### config.mk
export PLATFORM = ihp-sg13g2
export DESIGN_NAME = fifo4x8_ctrl_flat
export DESIGN_NICKNAME = d
export VERILOG_FILES = /design/src/rtl/fifo4x8_ctrl_if.sv /design/src/rtl/fifo4x8_ctrl.sv /design/src/flat_wrapper.sv
export SDC_FILE = /design/constraint.sdc
export NUM_CORES = 1
export LEC_CHECK = 0
export ABC_AREA = 1
export BUFFER_PORTS_ARGS = -buffer_cell sg13g2_buf_2
export CAP_MARGIN = 0
export CORE_MARGIN = 20
export CORE_UTILIZATION = 45
export CTS_BUF_LIST = sg13g2_buf_8
export DETAILED_ROUTE_END_ITERATION = 7
export PLACE_DENSITY = 0.78
export SETUP_SLACK_MARGIN = 0.15
export SLEW_MARGIN = 20
export SYNTH_ARGS = -nofsm -noshare
export SYNTH_HDL_FRONTEND = slang
export SYNTH_SLANG_ARGS = --single-unit
### constraint.sdc
create_clock -name clk -period 0.9 [get_ports clk]
set_clock_uncertainty 0.1 [all_clocks]
set_input_delay 0.045 -clock clk [delete_from_list [all_inputs] [get_ports clk]]
set_output_delay 0.045 -clock clk [all_outputs]
set_load 0.02 [all_outputs]
### src/rtl/fifo4x8_ctrl_if.sv
// Handshake and RAM bus bundle for the 4x8 FIFO controller.
// The slave side is the controller; the master side is the
// surrounding environment (producer, consumer and the 4x8 RAM).
interface fifo4x8_ctrl_if #(
  parameter int WIDTH = 8
);
  logic             push;
  logic [WIDTH-1:0] push_data;
  logic             push_ready;
  logic             pop;
  logic             pop_ready;
  logic [WIDTH-1:0] pop_data;
  logic             pop_valid;
  logic             full;
  logic             empty;
  logic [2:0]       count;
  logic [1:0]       ram_addr;
  logic             ram_r_w;
  logic [WIDTH-1:0] ram_wdata;
  logic [WIDTH-1:0] ram_rdata;

  modport slave (
    input  push, push_data, pop, ram_rdata,
    output push_ready, pop_ready, pop_data, pop_valid,
           full, empty, count, ram_addr, ram_r_w, ram_wdata
  );

  modport master (
    output push, push_data, pop, ram_rdata,
    input  push_ready, pop_ready, pop_data, pop_valid,
           full, empty, count, ram_addr, ram_r_w, ram_wdata
  );
endinterface

### src/rtl/fifo4x8_ctrl.sv
// 4-entry x 8-bit FIFO controller backed by an external 4x8 RAM.
// One RAM access per operation: IDLE accepts a handshake, WR or RD
// performs the single RAM cycle, then control returns to IDLE.
module fifo4x8_ctrl #(
  parameter int WIDTH = 8
) (
  input  logic             clk,
  input  logic             clear,
  fifo4x8_ctrl_if.slave    bus
);

  typedef enum logic [1:0] {IDLE, WR, RD} state_t;

  state_t           state, state_nxt;
  logic [1:0]       wptr, rptr;
  logic [2:0]       count;
  logic [WIDTH-1:0] wdata_q;
  logic [WIDTH-1:0] rdata_q;
  logic             pop_valid_q;
  logic             is_full, is_empty;
  logic             push_rdy, pop_rdy;
  logic             push_acc, pop_acc;

  // Occupancy flags come from the counter alone; pointers can be equal
  // both when empty and when full.
  assign is_full  = (count == 3'd4);
  assign is_empty = (count == 3'd0);

  // State register; an asynchronous clear aborts any RAM access in flight.
  always_ff @(posedge clk or negedge clear) begin
    if (!clear) state <= IDLE;
    else        state <= state_nxt;
  end

  // Next state and handshake readiness; pop wins a simultaneous request.
  always_comb begin
    state_nxt = state;
    push_rdy  = 1'b0;
    pop_rdy   = 1'b0;
    push_acc  = 1'b0;
    pop_acc   = 1'b0;
    case (state)
      IDLE: begin
        pop_rdy  = ~is_empty;
        push_rdy = ~is_full & ~(bus.pop & ~is_empty);
        pop_acc  = bus.pop & pop_rdy;
        push_acc = bus.push & push_rdy;
        if (pop_acc)       state_nxt = RD;
        else if (push_acc) state_nxt = WR;
      end
      WR:      state_nxt = IDLE;
      RD:      state_nxt = IDLE;
      default: state_nxt = IDLE;
    endcase
  end

  // Pointers, count and data registers; updates land at the end of the
  // RAM cycle so an aborted access leaves them untouched.
  always_ff @(posedge clk or negedge clear) begin
    if (!clear) begin
      wptr        <= 2'd0;
      rptr        <= 2'd0;
      count       <= 3'd0;
      wdata_q     <= '0;
      rdata_q     <= '0;
      pop_valid_q <= 1'b0;
    end else begin
      pop_valid_q <= (state == RD);
      if (push_acc) wdata_q <= bus.push_data;
      if (state == WR) begin
        wptr  <= wptr + 2'd1;
        count <= count + 3'd1;
      end
      if (state == RD) begin
        rptr    <= rptr + 2'd1;
        count   <= count - 3'd1;
        rdata_q <= bus.ram_rdata;
      end
    end
  end

  // The write strobe is decoded straight from the state so it falls as
  // soon as clear resets the state register.
  assign bus.ram_r_w    = (state == WR);
  assign bus.ram_addr   = (state == WR) ? wptr : rptr;
  assign bus.ram_wdata  = wdata_q;
  assign bus.pop_data   = rdata_q;
  assign bus.pop_valid  = pop_valid_q;
  assign bus.push_ready = push_rdy;
  assign bus.pop_ready  = pop_rdy;
  assign bus.full       = is_full;
  assign bus.empty      = is_empty;
  assign bus.count      = count;

endmodule

### src/flat_wrapper.sv
// flat-port wrapper written by rule: the top's interface ports become plain ports
module fifo4x8_ctrl_flat 
#(
  parameter int WIDTH = 8
)
  (clk, clear, bus_push, bus_push_data, bus_pop, bus_ram_rdata, bus_push_ready, bus_pop_ready, bus_pop_data, bus_pop_valid, bus_full, bus_empty, bus_count, bus_ram_addr, bus_ram_r_w, bus_ram_wdata);
  fifo4x8_ctrl_if #(.WIDTH(WIDTH)) bus_i ();
  input  logic clk;
  input  logic clear;
  input wire logic [$bits(bus_i.push)-1:0] bus_push;
  input wire logic [$bits(bus_i.push_data)-1:0] bus_push_data;
  input wire logic [$bits(bus_i.pop)-1:0] bus_pop;
  input wire logic [$bits(bus_i.ram_rdata)-1:0] bus_ram_rdata;
  output wire logic [$bits(bus_i.push_ready)-1:0] bus_push_ready;
  output wire logic [$bits(bus_i.pop_ready)-1:0] bus_pop_ready;
  output wire logic [$bits(bus_i.pop_data)-1:0] bus_pop_data;
  output wire logic [$bits(bus_i.pop_valid)-1:0] bus_pop_valid;
  output wire logic [$bits(bus_i.full)-1:0] bus_full;
  output wire logic [$bits(bus_i.empty)-1:0] bus_empty;
  output wire logic [$bits(bus_i.count)-1:0] bus_count;
  output wire logic [$bits(bus_i.ram_addr)-1:0] bus_ram_addr;
  output wire logic [$bits(bus_i.ram_r_w)-1:0] bus_ram_r_w;
  output wire logic [$bits(bus_i.ram_wdata)-1:0] bus_ram_wdata;
  assign bus_i.push = bus_push;
  assign bus_i.push_data = bus_push_data;
  assign bus_i.pop = bus_pop;
  assign bus_i.ram_rdata = bus_ram_rdata;
  assign bus_push_ready = bus_i.push_ready;
  assign bus_pop_ready = bus_i.pop_ready;
  assign bus_pop_data = bus_i.pop_data;
  assign bus_pop_valid = bus_i.pop_valid;
  assign bus_full = bus_i.full;
  assign bus_empty = bus_i.empty;
  assign bus_count = bus_i.count;
  assign bus_ram_addr = bus_i.ram_addr;
  assign bus_ram_r_w = bus_i.ram_r_w;
  assign bus_ram_wdata = bus_i.ram_wdata;
  fifo4x8_ctrl #(.WIDTH(WIDTH)) u_core (.clk(clk), .clear(clear), .bus(bus_i));
endmodule
# Yosys cells after proc, flatten, opt, wreduce, memory -nomap -nowiden
# Cells that the tools add are included.
# word_totals
ff_bits,26
input_bits,20
out_inout_bits,27
elab_cells,33
# op_classes
add_sub_neg,4
eq_ne,4
muxes,9
bitwise,6
n_reduce_logical,3
# op_table
op,n
$mux W2,4
$mux W3,2
$add A2 B1 Y2 const B,2
$add A3 B1 Y3 const B,1
$and A1 B1 Y1,3
$eq A3 B3 Y1 const B,1
$logic_not A3 Y1,1
$mux W1,3
$ne A3 B1 Y1 const B,1
$not A1 Y1,3
$sub A3 B1 Y3 const B,1
$eq A2 B1 Y1 const B,1
$eq A2 B2 Y1 const B,1
$logic_not A2 Y1,1
$reduce_bool A2 Y1,1

# Depth between registers and ports, before layout
# Gate-level depths: netlist (run 1).
# logic_depth
word_depth,9
depth_mapped,7
depth_no_buf,6

# Least setup slack after synthesis (run 1)
# OpenSTA, ideal clock, no wires.
# synth_timing
path_type,reg2reg
start,"reg u_core.count[0], in the netlist u_core.bus.count[0]"
end,reg u_core.state[1]
setup_time_ps,118
arrival_time_ps,781
t_required_ps,682
slack_ps,-99
stages_incl_launch_ff,6
n_path_buf,0
period_less_slack_ps,999
cell_sequence,dfrbpq_1 -> nor2_2 -> nand2_2 -> inv_1 -> nor2_1 -> and2_1
# synth_via
elab_chain_len,7
word_cells_on_any_way,11
cone_classes,eq/ne: 2; mux: 2; bitwise: 6; reduce/logical: 1
# synth_rtl
element,line,text
start: declaration,fifo4x8_ctrl.sv:16,logic [2:0] count;
start signal: assignment,fifo4x8_ctrl.sv:72,count <= count + 3'd1;
start signal: assignment,fifo4x8_ctrl.sv:76,count <= count - 3'd1;
$logic_not A3 Y1 (*),fifo4x8_ctrl.sv:27,assign is_empty = (count == 3'd0);
named net bus_empty,flat_wrapper.sv:19,output wire logic [$bits(bus_i.empty)-1:0] bus_empty;
$not A1 Y1 (*),"fifo4x8_ctrl.sv:44, fifo4x8_ctrl.sv:45",
$and A1 B1 Y1 (*),"fifo4x8_ctrl.sv:45, fifo4x8_ctrl.sv:46",
$not A1 Y1,fifo4x8_ctrl.sv:45,push_rdy = ~is_full & ~(bus.pop & ~is_empty);
$and A1 B1 Y1,fifo4x8_ctrl.sv:45,
$and A1 B1 Y1,fifo4x8_ctrl.sv:47,push_acc = bus.push & push_rdy;
$ne A3 B1 Y1 (no line),n/a,
end signal: assignment,fifo4x8_ctrl.sv:32,else state <= state_nxt;
end: declaration,fifo4x8_ctrl.sv:14,"state_t state, state_nxt;"
# Mark *: on every way through the listed nets, which the timed path passes. The rest lies on a longest branch.
# A chain may end at the register's enable or synchronous reset.

# Worst setup path in the final report (run 1)
# layout_timing
start,"reg u_core.count[0], in the netlist u_core.bus.count[0]"
end,out bus_push_ready
# layout_via
elab_chain_len,6
word_cells_on_any_way,8
cone_classes,eq/ne: 1; mux: 1; bitwise: 5; reduce/logical: 1
# layout_rtl
element,line,text
$logic_not A3 Y1,fifo4x8_ctrl.sv:27,
$not A1 Y1,fifo4x8_ctrl.sv:45,
$and A1 B1 Y1,fifo4x8_ctrl.sv:45,
$not A1 Y1,fifo4x8_ctrl.sv:45,
$and A1 B1 Y1 (*),fifo4x8_ctrl.sv:45,
$mux W1 (*),fifo4x8_ctrl.sv:42,case (state)
end: declaration,flat_wrapper.sv:14,output wire logic [$bits(bus_i.push_ready)-1:0] bus_push_ready;
# Mark *: on every way between the ends. The rest lies on a longest branch, timed or not.

==> run_summary.xml, run 1 <==
<?xml version="1.0" encoding="UTF-8"?>
<metrics>
  <group name="detailed_routing">
    <metric name="metal3_length" unit="mm">2.11</metric>
    <metric name="drc" unit="">0</metric>
    <metric name="route.vias.total" unit="">1054</metric>
    <metric name="route.detailed.wl_per_inst" unit="µm">25.5</metric>
    <metric name="routed_metal4_length" unit="µm">112</metric>
    <metric name="first_pass_iters" unit="">4</metric>
    <metric name="detail_route.wirelength" unit="mm">4.99</metric>
    <metric name="routed_via_density" unit="">5.38</metric>
    <metric name="antenna_left" unit="">0</metric>
    <metric name="routedLengthmetal2" unit="mm">2.77</metric>
    <metric name="detail_route.iter0.violations" unit="">70</metric>
  </group>
  <group name="sta">
    <metric name="final-hold-violation-count" unit="">0</metric>
    <metric name="setup_repair_after_global_routing_missed_its_margin" unit="">yes</metric>
    <metric name="setup_viol" unit="">27</metric>
    <metric name="finalCriticalPeriod" unit="ns">0.981</metric>
    <metric name="timing.final.crit_share" unit="%">109</metric>
    <metric name="tightestPinTransition" unit="ns">0.141</metric>
    <metric name="timing.slew.headroom" unit="%">94.4</metric>
    <metric name="setup_ws_final" unit="ns">-0.0812</metric>
    <metric name="maxClockFrequency" unit="GHz">1.02</metric>
    <metric name="drv_fanout" unit="">0</metric>
    <metric name="final_max_slew_viol_count" unit="">0</metric>
    <metric name="holdWs" unit="ns">0.00238</metric>
    <metric name="setup_total_negative_slack" unit="ns">-1.09</metric>
  </group>
  <group name="die">
    <metric name="floorplan.core_area" unit="µm²">4290</metric>
    <metric name="chipHeight" unit="µm">107</metric>
    <metric name="die_w" unit="µm">107</metric>
    <metric name="io_pins" unit="">47</metric>
    <metric name="design.die.area" unit="µm²">11500</metric>
    <metric name="floorplan.initialDensity" unit="%">47.4</metric>
    <metric name="core.rowCount" unit="">17</metric>
    <metric name="floorplan.tapcells" unit="">0</metric>
  </group>
  <group name="pwr">
    <metric name="power.density" unit="nW/µm²">1710</metric>
    <metric name="vdd.ir_drop.worst" unit="mV">12.1</metric>
    <metric name="p_leak" unit="nW">101</metric>
  </group>
  <group name="critical_path">
    <metric name="worstPathMaxFanout" unit="">3</metric>
    <metric name="worst-r2r-cell-count" unit="">8</metric>
    <metric name="regToRegSetupSlack" unit="ns">-0.07</metric>
    <metric name="crit-reg2reg-launch" unit="">u_core.bus.count[0]</metric>
    <metric name="crit_path_buffers_inverters" unit="">1</metric>
    <metric name="crit_path_cell_trace" unit="">nor2_2 &gt; nand2_2 &gt; a21oi_2 &gt; nor2b_2 &gt; buf_8</metric>
    <metric name="worst_ep_arrival_time" unit="ns">0.84</metric>
    <metric name="crit_path_end" unit="">bus_push_ready</metric>
    <metric name="timing.critical_path.max_delay_family" unit="">simple AND/OR/NAND/NOR gates</metric>
    <metric name="worst_ep_required_time" unit="ns">0.75</metric>
    <metric name="criticalPathCategory" unit="">register to primary output</metric>
    <metric name="cp.depth" unit="">5</metric>
    <metric name="critical_path_end_type" unit="">primary output</metric>
    <metric name="crit-reg2reg-capture" unit="">u_core.state[1]</metric>
    <metric name="slowest_stage" unit="">sg13g2_dfrbpq_2</metric>
    <metric name="setup.worst_path.start" unit="">u_core.bus.count[0]</metric>
    <metric name="setup.worst_path.start_class" unit="">register</metric>
    <metric name="critical-path-max-stage-delay" unit="ns">0.19</metric>
  </group>
  <group name="yosys">
    <metric name="ys.flop_type" unit="">sg13g2_dfrbpq_1</metric>
    <metric name="postSynthAreaPerCell" unit="µm²">19.2</metric>
    <metric name="synth_top_area_cell" unit="">sg13g2_dfrbpq_1</metric>
    <metric name="ys_ff_latch" unit="">26</metric>
    <metric name="yosys.cell_types.count" unit="">18</metric>
    <metric name="ys_top_cells_by_area" unit="">sg13g2_dfrbpq_1, sg13g2_nand2_1, sg13g2_mux2_1</metric>
    <metric name="yosys_warnings" unit="">1</metric>
    <metric name="yosysMostFrequentCell" unit="">sg13g2_dfrbpq_1</metric>
    <metric name="synth_common_cells" unit="">sg13g2_dfrbpq_1, sg13g2_nand2_1, sg13g2_inv_1, sg13g2_nand3_1, sg13g2_mux2_1</metric>
    <metric name="synth_seq_area_share" unit="%">62.6</metric>
    <metric name="synth_fp_nets" unit="">126</metric>
    <metric name="synth_top_area_share" unit="%">62.6</metric>
    <metric name="mappedNetlistArea" unit="µm²">2030</metric>
    <metric name="synthCells" unit="">106</metric>
  </group>
  <group name="clocking">
    <metric name="later_pin_clock_latency_in_the_skew_report" unit="ns">0.14</metric>
    <metric name="clock-sinks" unit="">26</metric>
    <metric name="clk_pin_slew" unit="ns">0.03</metric>
    <metric name="cts_made_buffers" unit="">5</metric>
    <metric name="cts_tree" unit="">built</metric>
    <metric name="cts.htree.levels" unit="">2</metric>
    <metric name="clk_path_buf_depth" unit="">2</metric>
    <metric name="cell_at_the_root_of_the_clock_tree" unit="">sg13g2_buf_8</metric>
  </group>
  <group name="placed_design">
    <metric name="hpwlAfterDp" unit="mm">3.46</metric>
    <metric name="portBuffers" unit="">46</metric>
    <metric name="placed_cell_area" unit="µm²">2590</metric>
    <metric name="globalplace.congestion" unit="">0.583</metric>
  </group>
  <group name="run_status">
    <metric name="run_status" unit="">complete, but fails checks</metric>
    <metric name="violations" unit="">negative setup slack</metric>
  </group>
  <group name="cells_and_area">
    <metric name="layout_area_overhead" unit="%">55.2</metric>
    <metric name="nets" unit="">215</metric>
    <metric name="layout.filler_cells" unit="">185</metric>
    <metric name="num_antenna_cells" unit="">0</metric>
    <metric name="drive_gt1_share" unit="%">45.4</metric>
    <metric name="postLayoutCellArea" unit="µm²">3160</metric>
  </group>
  <group name="worst_hold_path">
    <metric name="min-delay-path-class" unit="">input pin to register</metric>
  </group>
  <group name="global_route">
    <metric name="grt_pass1_vias" unit="">1070</metric>
    <metric name="pin_count_of_the_biggest_net_entering_global_routing" unit="">9</metric>
    <metric name="global_route.usage.total" unit="%">6.26</metric>
    <metric name="initial_antenna_violation_count" unit="">0</metric>
    <metric name="grt_overflow" unit="">0</metric>
    <metric name="wire_length_of_the_first_global_routing_pass" unit="mm">7.48</metric>
  </group>
  <group name="job">
    <metric name="max_cap_viol_count" unit="">0</metric>
  </group>
</metrics>
[sequential cells by signal, summed over array words and instances (netlist names)]
signal	count
u_core.state	2
u_core.bus.count	3
u_core.bus.ram_wdata	8
u_core.wptr	2
u_core.bus.pop_data	8
u_core.rptr	2
u_core.bus.pop_valid	1
[layout make-up]
cell class,count,area [µm²],share of cell area [%]
repair buffers,84,954,30.2
clock buffers,5,118,3.74
inverters,14,88.9,2.82
clock inverters,3,16.3,0.517
multi-input cells,64,700,22.2
flip-flops and latches,26,1280,40.5
[worst register-to-register path, stage by stage (launching register included)]
cell	delay, ns
sg13g2_dfrbpq_2	0.19
sg13g2_nor2_2	0.04
sg13g2_nand2_2	0.04
sg13g2_buf_1	0.07
sg13g2_buf_1	0.07
sg13g2_inv_2	0.05
sg13g2_nor2_2	0.10
sg13g2_buf_1	0.10
sg13g2_and2_1	0.09
[stage by stage]
step / cells / total power, W / utilization [%] / setup slack (ns)
final: 196 / 0.00541 / 73.6 / -0.0812
after global routing: 196 / 0.00566 / 73.6 / -0.117
after CTS: 195 / 0.00535 / 72.8 / -0.0331
after detailed placement: 163 / 0.00431 / 60.3 / -0.0491
after global placement: 163 / 0.00423 / 60.3 / -0.000384
after floorplan: 106 / 0.00353 / - / -0.00726
[placed cells by master (no fill, tap or decap), types with 4 or more instances in the layout]
cell type             Yosys  final
sg13g2_nand2_1           24     16
sg13g2_nand2_2            2     10
sg13g2_nor2_2             2      4
sg13g2_buf_1              0     13
sg13g2_buf_2              0     49
sg13g2_buf_8              0     13
sg13g2_inv_2              0      4
sg13g2_mux2_1             8      8
sg13g2_inv_1             14     12
sg13g2_nand3_1           10     10
sg13g2_dfrbpq_1          26     23
sg13g2_dlygate4sd3_1      0     13
[worst min path at each step]
stage,start,end,slack [ns],cells past startpoint
floorplan,clear,u_core.bus.pop_data[0],0.04,0
global placement,bus_push_data[1],u_core.bus.ram_wdata[1],0.12,3
detailed placement,bus_push_data[5],u_core.bus.ram_wdata[5],0.13,3
CTS,bus_ram_rdata[4],u_core.bus.pop_data[4],0.002,2
global route,bus_ram_rdata[4],u_core.bus.pop_data[4],0.005,2
finish,bus_ram_rdata[4],u_core.bus.pop_data[4],0.002,2
[layer usage]
layer | track usage (%) | part of all wire [%]
Metal5 | 0 | 0
Metal4 | 0 | 2.2
Metal3 | 8.81 | 42
Metal2 | 17.4 | 56
[kinds of logic (layout without fill, tap and decap cells)]
kind of cell / count (synthesis) / count (layout) / share of synthesized area (%)
mux: 8 / 8 / 7.14
flops: 26 / 26 / 62.6
compound gates: 8 / 8 / 4.37
xor+xnor: 5 / 5 / 3.57
buf+inv: 16 / 106 / 5.17
simple gates: 43 / 43 / 17.1
[what timing repair did]
| item | CTS | global route |
|---|---|---|
| endpoints found under the setup margin | 30 | 32 |
| pin swaps | 9 | 6 |
| setup buffers | 11 | 1 |
| endpoints found under the hold margin | 13 | 0 |
| hold buffers | 13 | 0 |
| resized for setup | 15 | 8 |
[power breakdown]
part	switching, W	internal (W)
combinational	0.00110	0.00108
sequential	0.000209	0.00234
clock	0.000269	0.000420
Note: power is estimated with default switching activity, not from simulation.
==> run 2: changes to the inputs <==
--- a/config.mk
+++ b/config.mk
@@ -9,10 +9,10 @@
 export BUFFER_PORTS_ARGS = -buffer_cell sg13g2_buf_2
 export CAP_MARGIN = 0
 export CORE_MARGIN = 20
-export CORE_UTILIZATION = 45
+export CORE_UTILIZATION = 40
 export CTS_BUF_LIST = sg13g2_buf_8
 export DETAILED_ROUTE_END_ITERATION = 7
-export PLACE_DENSITY = 0.78
+export PLACE_DENSITY = 0.7
 export SETUP_SLACK_MARGIN = 0.15
 export SLEW_MARGIN = 20
 export SYNTH_ARGS = -nofsm -noshare
==> constraint.sdc (replaced) <==
create_clock -name clk -period 0.8 [get_ports clk]
set_clock_uncertainty 0.1 [all_clocks]
set_input_delay 0.04 -clock clk [delete_from_list [all_inputs] [get_ports clk]]
set_output_delay 0.04 -clock clk [all_outputs]
set_load 0.02 [all_outputs]
==> run 2 against run 1 <==
  * Via count is 7.0% lower
  * Sequential power increased by 12%
  * Largest power group unchanged
  * Wire length shrank 9.9%
  * Critical path depth increased by 3
  * The flow finishes with violations (negative hold slack, negative setup slack)
  * Hold slack lost 0.035 ns
  * Design area increased by 4.1%
==> run_summary.xml, run 2 (same netlist as run 1, synthesis figures left out) <==
<?xml version="1.0" encoding="UTF-8"?>
<metrics>
  <group name="run_status">
    <metric name="run_status" unit="">complete, but fails checks</metric>
    <metric name="violations" unit="">negative hold slack, negative setup slack</metric>
  </group>
  <group name="global_route">
    <metric name="grt_overflow" unit="">0</metric>
    <metric name="wire_length_of_the_first_global_routing_pass" unit="mm">6.75</metric>
    <metric name="global_route.usage.total" unit="%">5.12</metric>
    <metric name="pin_count_of_the_biggest_net_entering_global_routing" unit="">9</metric>
    <metric name="initial_antenna_violation_count" unit="">0</metric>
    <metric name="grt_pass1_vias" unit="">1036</metric>
  </group>
  <group name="detailed_routing">
    <metric name="antenna_left" unit="">0</metric>
    <metric name="first_pass_iters" unit="">4</metric>
    <metric name="detail_route.iter0.violations" unit="">35</metric>
    <metric name="detail_route.wirelength" unit="mm">4.50</metric>
    <metric name="route.detailed.wl_per_inst" unit="µm">22.2</metric>
    <metric name="route.vias.total" unit="">980</metric>
    <metric name="routed_via_density" unit="">4.83</metric>
    <metric name="drc" unit="">0</metric>
  </group>
  <group name="placed_design">
    <metric name="placedCellCount" unit="">173</metric>
    <metric name="hpwlAfterDp" unit="mm">3.42</metric>
    <metric name="globalplace.congestion" unit="">0.564</metric>
    <metric name="portBuffers" unit="">46</metric>
  </group>
  <group name="critical_path">
    <metric name="worst-r2r-cell-count" unit="">8</metric>
    <metric name="crit-reg2reg-capture" unit="">u_core.bus.count[2]</metric>
    <metric name="criticalPathCategory" unit="">register to register</metric>
    <metric name="worst_ep_arrival_time" unit="ns">0.88</metric>
    <metric name="crit-reg2reg-launch" unit="">u_core.state[0]</metric>
    <metric name="worstPathMaxFanout" unit="">3</metric>
    <metric name="setup.worst_path.start_class" unit="">register</metric>
    <metric name="critical_path_end_type" unit="">register</metric>
    <metric name="worst_ep_required_time" unit="ns">0.71</metric>
    <metric name="regToRegSetupSlack" unit="ns">-0.17</metric>
  </group>
  <group name="clocking">
    <metric name="cts_hold_buffers" unit="">5</metric>
    <metric name="cell_at_the_root_of_the_clock_tree" unit="">sg13g2_buf_8</metric>
    <metric name="cts.htree.levels" unit="">2</metric>
    <metric name="clk_path_buf_depth" unit="">2</metric>
    <metric name="clk_pin_slew" unit="ns">0.03</metric>
    <metric name="later_pin_clock_latency_in_the_skew_report" unit="ns">0.14</metric>
    <metric name="cts_tree" unit="">built</metric>
    <metric name="cts_made_buffers" unit="">5</metric>
    <metric name="clock-sinks" unit="">26</metric>
  </group>
  <group name="die">
    <metric name="chipHeight" unit="µm">111</metric>
    <metric name="floorplan.tapcells" unit="">0</metric>
    <metric name="design.die.area" unit="µm²">12400</metric>
    <metric name="floorplan.core_area" unit="µm²">4830</metric>
    <metric name="core.rowCount" unit="">18</metric>
    <metric name="floorplan.initialDensity" unit="%">42.1</metric>
    <metric name="io_pins" unit="">47</metric>
    <metric name="die_w" unit="µm">111</metric>
  </group>
  <group name="sta">
    <metric name="tightestPinTransition" unit="ns">0.180</metric>
    <metric name="final-hold-violation-count" unit="">11</metric>
    <metric name="setup_repair_after_global_routing_missed_its_margin" unit="">yes</metric>
    <metric name="final_max_slew_viol_count" unit="">0</metric>
    <metric name="holdWs" unit="ns">-0.0324</metric>
    <metric name="drv_fanout" unit="">0</metric>
    <metric name="setup_viol" unit="">32</metric>
    <metric name="setup_total_negative_slack" unit="ns">-3.85</metric>
    <metric name="maxClockFrequency" unit="GHz">1.03</metric>
    <metric name="timing.slew.headroom" unit="%">92.8</metric>
    <metric name="setup_ws_final" unit="ns">-0.169</metric>
    <metric name="finalCriticalPeriod" unit="ns">0.969</metric>
    <metric name="timing.final.crit_share" unit="%">121</metric>
  </group>
  <group name="worst_hold_path">
    <metric name="worst_hold_start" unit="">bus_push_data[4]</metric>
    <metric name="worstHoldEndpoint" unit="">u_core.bus.ram_wdata[4]</metric>
    <metric name="timing.hold.worst_path_depth" unit="">3</metric>
    <metric name="min-delay-path-class" unit="">input pin to register</metric>
  </group>
  <group name="job">
    <metric name="max_cap_viol_count" unit="">0</metric>
  </group>
  <group name="cells_and_area">
    <metric name="drive_gt1_share" unit="%">46.8</metric>
    <metric name="post_layout_nonfiller_instances" unit="">203</metric>
    <metric name="highest_count_cells_in_the_layout_ignoring_fill_and_taps" unit="">sg13g2_buf_2, sg13g2_buf_1, sg13g2_dfrbpq_1</metric>
    <metric name="layout.filler_cells" unit="">225</metric>
    <metric name="nets" unit="">222</metric>
    <metric name="layout_area_overhead" unit="%">61.6</metric>
    <metric name="most_common_cell_after_layout_fill_and_taps_aside" unit="">sg13g2_buf_2</metric>
    <metric name="num_antenna_cells" unit="">0</metric>
  </group>
  <group name="pwr">
    <metric name="power.density" unit="nW/µm²">1950</metric>
    <metric name="vdd.ir_drop.worst" unit="mV">27.8</metric>
    <metric name="p_leak" unit="nW">130</metric>
  </group>
</metrics>
## run 2: cell types whose count changed in the layout (fill, tap and decap cells not counted), sizes merged
cell         before  now
buf              76   91
dlygate4sd3      13    5
## run 2: worst max-delay path, stage by stage (launching register included)
cell	delay [ns]
sg13g2_dfrbpq_1	0.18
sg13g2_inv_2	0.04
sg13g2_buf_1	0.07
sg13g2_buf_2	0.07
sg13g2_nand2_2	0.05
sg13g2_buf_2	0.09
sg13g2_inv_4	0.04
sg13g2_a22oi_1	0.09
sg13g2_xnor2_1	0.11
## run 2: layout make-up
cell class / instances / area, µm² / share of cell area (%)
Sequential cell: 26 / 1280 / 39.0
Timing Repair Buffer: 91 / 1080 / 32.8
Multi-Input combinational cell: 64 / 699 / 21.2
Clock buffer: 5 / 118 / 3.59
Inverter: 14 / 94.3 / 2.87
Clock inverter: 3 / 16.3 / 0.497
## run 2: routing by layer
layer	GRT usage (%)	up-vias	routed length [µm]
Metal5	0	-	0
Metal4	0	0	13
Metal3	7.89	2	2020
Metal2	13.3	423	2470
Metal1	-	555	-
## run 2: worst max path at each step
stage | startpoint | endpoint | slack [ns] | depth (start not counted)
detailed placement | u_core.bus.count[1] | u_core.bus.ram_wdata[5] | -0.13 | 7
finish | u_core.state[0] | u_core.bus.count[2] | -0.17 | 8
global route | u_core.bus.count[0] | bus_push_ready | -0.22 | 6
CTS | u_core.bus.count[0] | bus_push_ready | -0.16 | 6
floorplan | u_core.bus.count[0] | u_core.bus.ram_wdata[0] | -0.11 | 6
global placement | u_core.bus.count[1] | u_core.bus.ram_wdata[4] | -0.08 | 6
## run 2: power breakdown
part           internal [W]  switching (W)  total, W
logic               0.00151        0.00125   0.00276
registers           0.00263       0.000222   0.00286
clock network      0.000473       0.000309  0.000782
## run 2: metrics by stage
step	util (%)	hold slack, ns	setup slack [ns]	total power (W)	area, µm²
finish	68.0	-0.0324	-0.169	0.00640	3290
global route	68.0	-0.0359	-0.225	0.00673	3290
CTS	64.9	-0.0360	-0.164	0.00620	3140
detailed placement	55.1	0.119	-0.126	0.00491	2660
global placement	55.1	0.112	-0.0816	0.00485	2660
floorplan	-	0.0313	-0.107	0.00402	2090
## run 2: timing repair
item,4_1_cts,5_1_grt
endpoints found under the hold margin,17,10
resized for setup,23,11
pin swaps,8,6
setup buffers,12,5
endpoints found under the setup margin,36,36
==> run 3: changes to the inputs <==
--- a/config.mk
+++ b/config.mk
@@ -12,7 +12,7 @@
 export CORE_UTILIZATION = 40
 export CTS_BUF_LIST = sg13g2_buf_8
 export DETAILED_ROUTE_END_ITERATION = 7
-export PLACE_DENSITY = 0.7
+export PLACE_DENSITY = 0.68
 export SETUP_SLACK_MARGIN = 0.15
 export SLEW_MARGIN = 20
 export SYNTH_ARGS = -nofsm -noshare
==> constraint.sdc (replaced) <==
create_clock -name clk -period 0.9 [get_ports clk]
set_clock_uncertainty 0.1 [all_clocks]
set_input_delay 0.045 -clock clk [delete_from_list [all_inputs] [get_ports clk]]
set_output_delay 0.045 -clock clk [all_outputs]
set_load 0.02 [all_outputs]
==> run 3 against run 2 <==
  * The flow still finishes with violations (negative hold slack, negative setup slack)
  * Register-to-register slack better by 0.12 ns
  * Total power fell by 13%
  * Utilization grew 0.15 points
  * Clock-buffer cell count unchanged
  * Via count grew 3.2%
  * Design area is 0.22% higher
  * Non-clock buffer count decreased by 3
==> run_summary.xml, run 3 (same netlist as run 1, synthesis figures left out) <==
<?xml version="1.0" encoding="UTF-8"?>
<metrics>
  <group name="run_status">
    <metric name="run_status" unit="">complete, but fails checks</metric>
    <metric name="violations" unit="">negative hold slack, negative setup slack</metric>
  </group>
  <group name="pwr">
    <metric name="part_of_the_power_in_combinational_logic" unit="%">41.6</metric>
    <metric name="p_leak" unit="nW">127</metric>
    <metric name="vdd.ir_drop.worst" unit="mV">11.4</metric>
    <metric name="finalPower" unit="W">0.00559</metric>
    <metric name="switching_share" unit="%">29.2</metric>
    <metric name="net-switching-power" unit="W">0.00163</metric>
    <metric name="power_report.internal_total" unit="W">0.00396</metric>
    <metric name="power.density" unit="nW/µm²">1700</metric>
    <metric name="share_seq_of_total_power" unit="%">45.7</metric>
    <metric name="clock_power_share" unit="%">12.7</metric>
  </group>
  <group name="detailed_routing">
    <metric name="metal3_length" unit="mm">2.15</metric>
    <metric name="routedLengthmetal2" unit="mm">2.68</metric>
    <metric name="antenna_left" unit="">0</metric>
    <metric name="detail_route.iter0.violations" unit="">57</metric>
    <metric name="routed_metal4_length" unit="µm">28</metric>
    <metric name="first_pass_iters" unit="">4</metric>
    <metric name="detail_route.wirelength" unit="mm">4.86</metric>
    <metric name="route.vias.total" unit="">1011</metric>
    <metric name="routed_via_density" unit="">5.06</metric>
    <metric name="drc" unit="">0</metric>
    <metric name="route.detailed.wl_per_inst" unit="µm">24.3</metric>
  </group>
  <group name="critical_path">
    <metric name="crit-reg2reg-capture" unit="">u_core.wptr[1]</metric>
    <metric name="worstPathMaxFanout" unit="">3</metric>
    <metric name="crit-reg2reg-launch" unit="">u_core.state[0]</metric>
    <metric name="critical_path_end_type" unit="">primary output</metric>
    <metric name="worst_ep_arrival_time" unit="ns">0.82</metric>
    <metric name="worst_ep_required_time" unit="ns">0.75</metric>
    <metric name="worst-r2r-cell-count" unit="">7</metric>
    <metric name="regToRegSetupSlack" unit="ns">-0.05</metric>
    <metric name="criticalPathCategory" unit="">register to primary output</metric>
    <metric name="setup.worst_path.start_class" unit="">register</metric>
  </group>
  <group name="sta">
    <metric name="setup_total_negative_slack" unit="ns">-0.458</metric>
    <metric name="drv_fanout" unit="">0</metric>
    <metric name="maxClockFrequency" unit="GHz">1.04</metric>
    <metric name="setup_repair_after_global_routing_missed_its_margin" unit="">yes</metric>
    <metric name="finalCriticalPeriod" unit="ns">0.962</metric>
    <metric name="setup_ws_final" unit="ns">-0.0623</metric>
    <metric name="timing.slew.headroom" unit="%">91.7</metric>
    <metric name="holdWs" unit="ns">-0.000735</metric>
    <metric name="setup_viol" unit="">15</metric>
    <metric name="tightestPinTransition" unit="ns">0.208</metric>
    <metric name="final-hold-violation-count" unit="">1</metric>
    <metric name="final_max_slew_viol_count" unit="">0</metric>
    <metric name="timing.final.crit_share" unit="%">107</metric>
  </group>
  <group name="worst_hold_path">
    <metric name="worstHoldEndpoint" unit="">u_core.bus.pop_data[4]</metric>
    <metric name="worst_hold_start" unit="">bus_ram_rdata[4]</metric>
    <metric name="timing.hold.worst_path_depth" unit="">2</metric>
    <metric name="min-delay-path-class" unit="">input pin to register</metric>
  </group>
  <group name="global_route">
    <metric name="global_route.usage.total" unit="%">5.58</metric>
    <metric name="initial_antenna_violation_count" unit="">0</metric>
    <metric name="grt_overflow" unit="">0</metric>
    <metric name="grt.metal4_usage" unit="%">0</metric>
    <metric name="grtUsagemetal2" unit="%">14.2</metric>
    <metric name="grt_util_metal3" unit="%">8.82</metric>
    <metric name="grt_most_used_layer" unit="">Metal2</metric>
    <metric name="grt_pass1_vias" unit="">1116</metric>
    <metric name="wire_length_of_the_first_global_routing_pass" unit="mm">7.54</metric>
    <metric name="pin_count_of_the_biggest_net_entering_global_routing" unit="">9</metric>
  </group>
  <group name="placed_design">
    <metric name="portBuffers" unit="">46</metric>
    <metric name="globalplace.congestion" unit="">0.536</metric>
    <metric name="hpwlAfterDp" unit="mm">3.41</metric>
    <metric name="placed_cell_area" unit="µm²">2590</metric>
  </group>
  <group name="cells_and_area">
    <metric name="drive_gt1_share" unit="%">49.5</metric>
    <metric name="nets" unit="">219</metric>
    <metric name="layout_area_overhead" unit="%">62.0</metric>
    <metric name="highest_count_cells_in_the_layout_ignoring_fill_and_taps" unit="">sg13g2_buf_2, sg13g2_dfrbpq_1, sg13g2_buf_8</metric>
    <metric name="post_route_core_utilization" unit="%">68.2</metric>
    <metric name="num_antenna_cells" unit="">0</metric>
    <metric name="postLayoutCellArea" unit="µm²">3290</metric>
    <metric name="most_common_cell_after_layout_fill_and_taps_aside" unit="">sg13g2_buf_2</metric>
  </group>
  <group name="clocking">
    <metric name="clk_pin_slew" unit="ns">0.03</metric>
    <metric name="clk_path_buf_depth" unit="">2</metric>
    <metric name="cts.htree.levels" unit="">2</metric>
    <metric name="cts_tree" unit="">built</metric>
    <metric name="cell_at_the_root_of_the_clock_tree" unit="">sg13g2_buf_8</metric>
    <metric name="cts_made_buffers" unit="">5</metric>
    <metric name="later_pin_clock_latency_in_the_skew_report" unit="ns">0.14</metric>
    <metric name="clock-sinks" unit="">26</metric>
  </group>
  <group name="die">
    <metric name="floorplan.initialDensity" unit="%">42.1</metric>
    <metric name="io_pins" unit="">47</metric>
    <metric name="die_w" unit="µm">111</metric>
    <metric name="floorplan.core_area" unit="µm²">4830</metric>
    <metric name="floorplan.tapcells" unit="">0</metric>
    <metric name="core.rowCount" unit="">18</metric>
    <metric name="chipHeight" unit="µm">111</metric>
    <metric name="design.die.area" unit="µm²">12400</metric>
  </group>
  <group name="job">
    <metric name="max_cap_viol_count" unit="">0</metric>
  </group>
</metrics>
-- run 3: cell count changes in the layout (fill, tap and decap cells not counted) --
cell / before / now
sg13g2_buf_1: 23 / 14
sg13g2_buf_2: 46 / 48
sg13g2_buf_8: 20 / 15
sg13g2_dlygate4sd3_1: 5 / 14
sg13g2_nand2_1: 19 / 12
sg13g2_nand2_2: 7 / 14
-- run 3: worst max path at each step --
stage | slack, ns | cells past startpoint | from | endpoint
2_1_floorplan | -0.007 | 6 | u_core.bus.count[0] | u_core.bus.ram_wdata[0]
3_3_place_gp | 0.006 | 6 | u_core.bus.count[1] | u_core.bus.ram_wdata[6]
3_5_place_dp | -0.04 | 7 | u_core.bus.count[1] | u_core.bus.ram_wdata[3]
4_1_cts | -0.05 | 5 | u_core.bus.count[0] | bus_push_ready
5_1_grt | -0.13 | 5 | u_core.bus.count[0] | bus_push_ready
6_report | -0.06 | 7 | u_core.bus.count[0] | bus_pop_ready
-- run 3: what timing repair did --
item                                    CTS  global route
gates resized for setup                  29            13
setup buffers                            12             1
gates cloned                              0             0
endpoints found under the setup margin   31            32
pin swaps                                 8             4
hold buffers                             13             1
hold endpoints to repair                 13             1
-- run 3: area by class of cell --
cell class | instances | area, µm²
repair buffers | 88 | 1060
flip-flops and latches | 26 | 1280
clock buffers | 5 | 118
inverters | 14 | 94.3
multi-input cells | 64 | 724
fillers | 235 | 1540
clock inverters | 3 | 16.3
-- run 3: critical path: stages (launching register included) --
cell and delay [ns]:
sg13g2_dfrbpq_2 0.19, sg13g2_nor2_2 0.08, sg13g2_nand2_2 0.08, sg13g2_buf_1 0.08
sg13g2_buf_2 0.08, sg13g2_inv_4 0.03, sg13g2_nor2_2 0.04, sg13g2_buf_8 0.08
-- run 3: power by group through the flow --
stage	clock (W)	sequential, W	combinational (W)
global placement	0	0.00253	0.00171
global route	0.000762	0.00260	0.00250
detailed placement	0	0.00255	0.00174
floorplan	0	0.00277	0.000756
CTS	0.000710	0.00255	0.00215
finish	0.000712	0.00255	0.00232
-- run 3: metal layers --
| metal | share of wire, % | up-vias |
|---|---|---|
| Metal1 | - | 548 |
| Metal2 | 55 | 455 |
| Metal3 | 44 | 8 |
| Metal4 | 0.58 | 0 |
| Metal5 | 0 | - |
-- run 3: metrics by stage --
| stage | setup WS [ns] | hold WS (ns) | cells |
|---|---|---|---|
| after global routing | -0.125 | 0.000509 | 200 |
| after detailed placement | -0.0353 | 0.120 | 165 |
| after global placement | 0.00569 | 0.118 | 165 |
| after floorplan | -0.00726 | 0.0363 | 106 |
| final | -0.0623 | -0.000735 | 200 |
| after CTS | -0.0475 | 0.000808 | 198 |
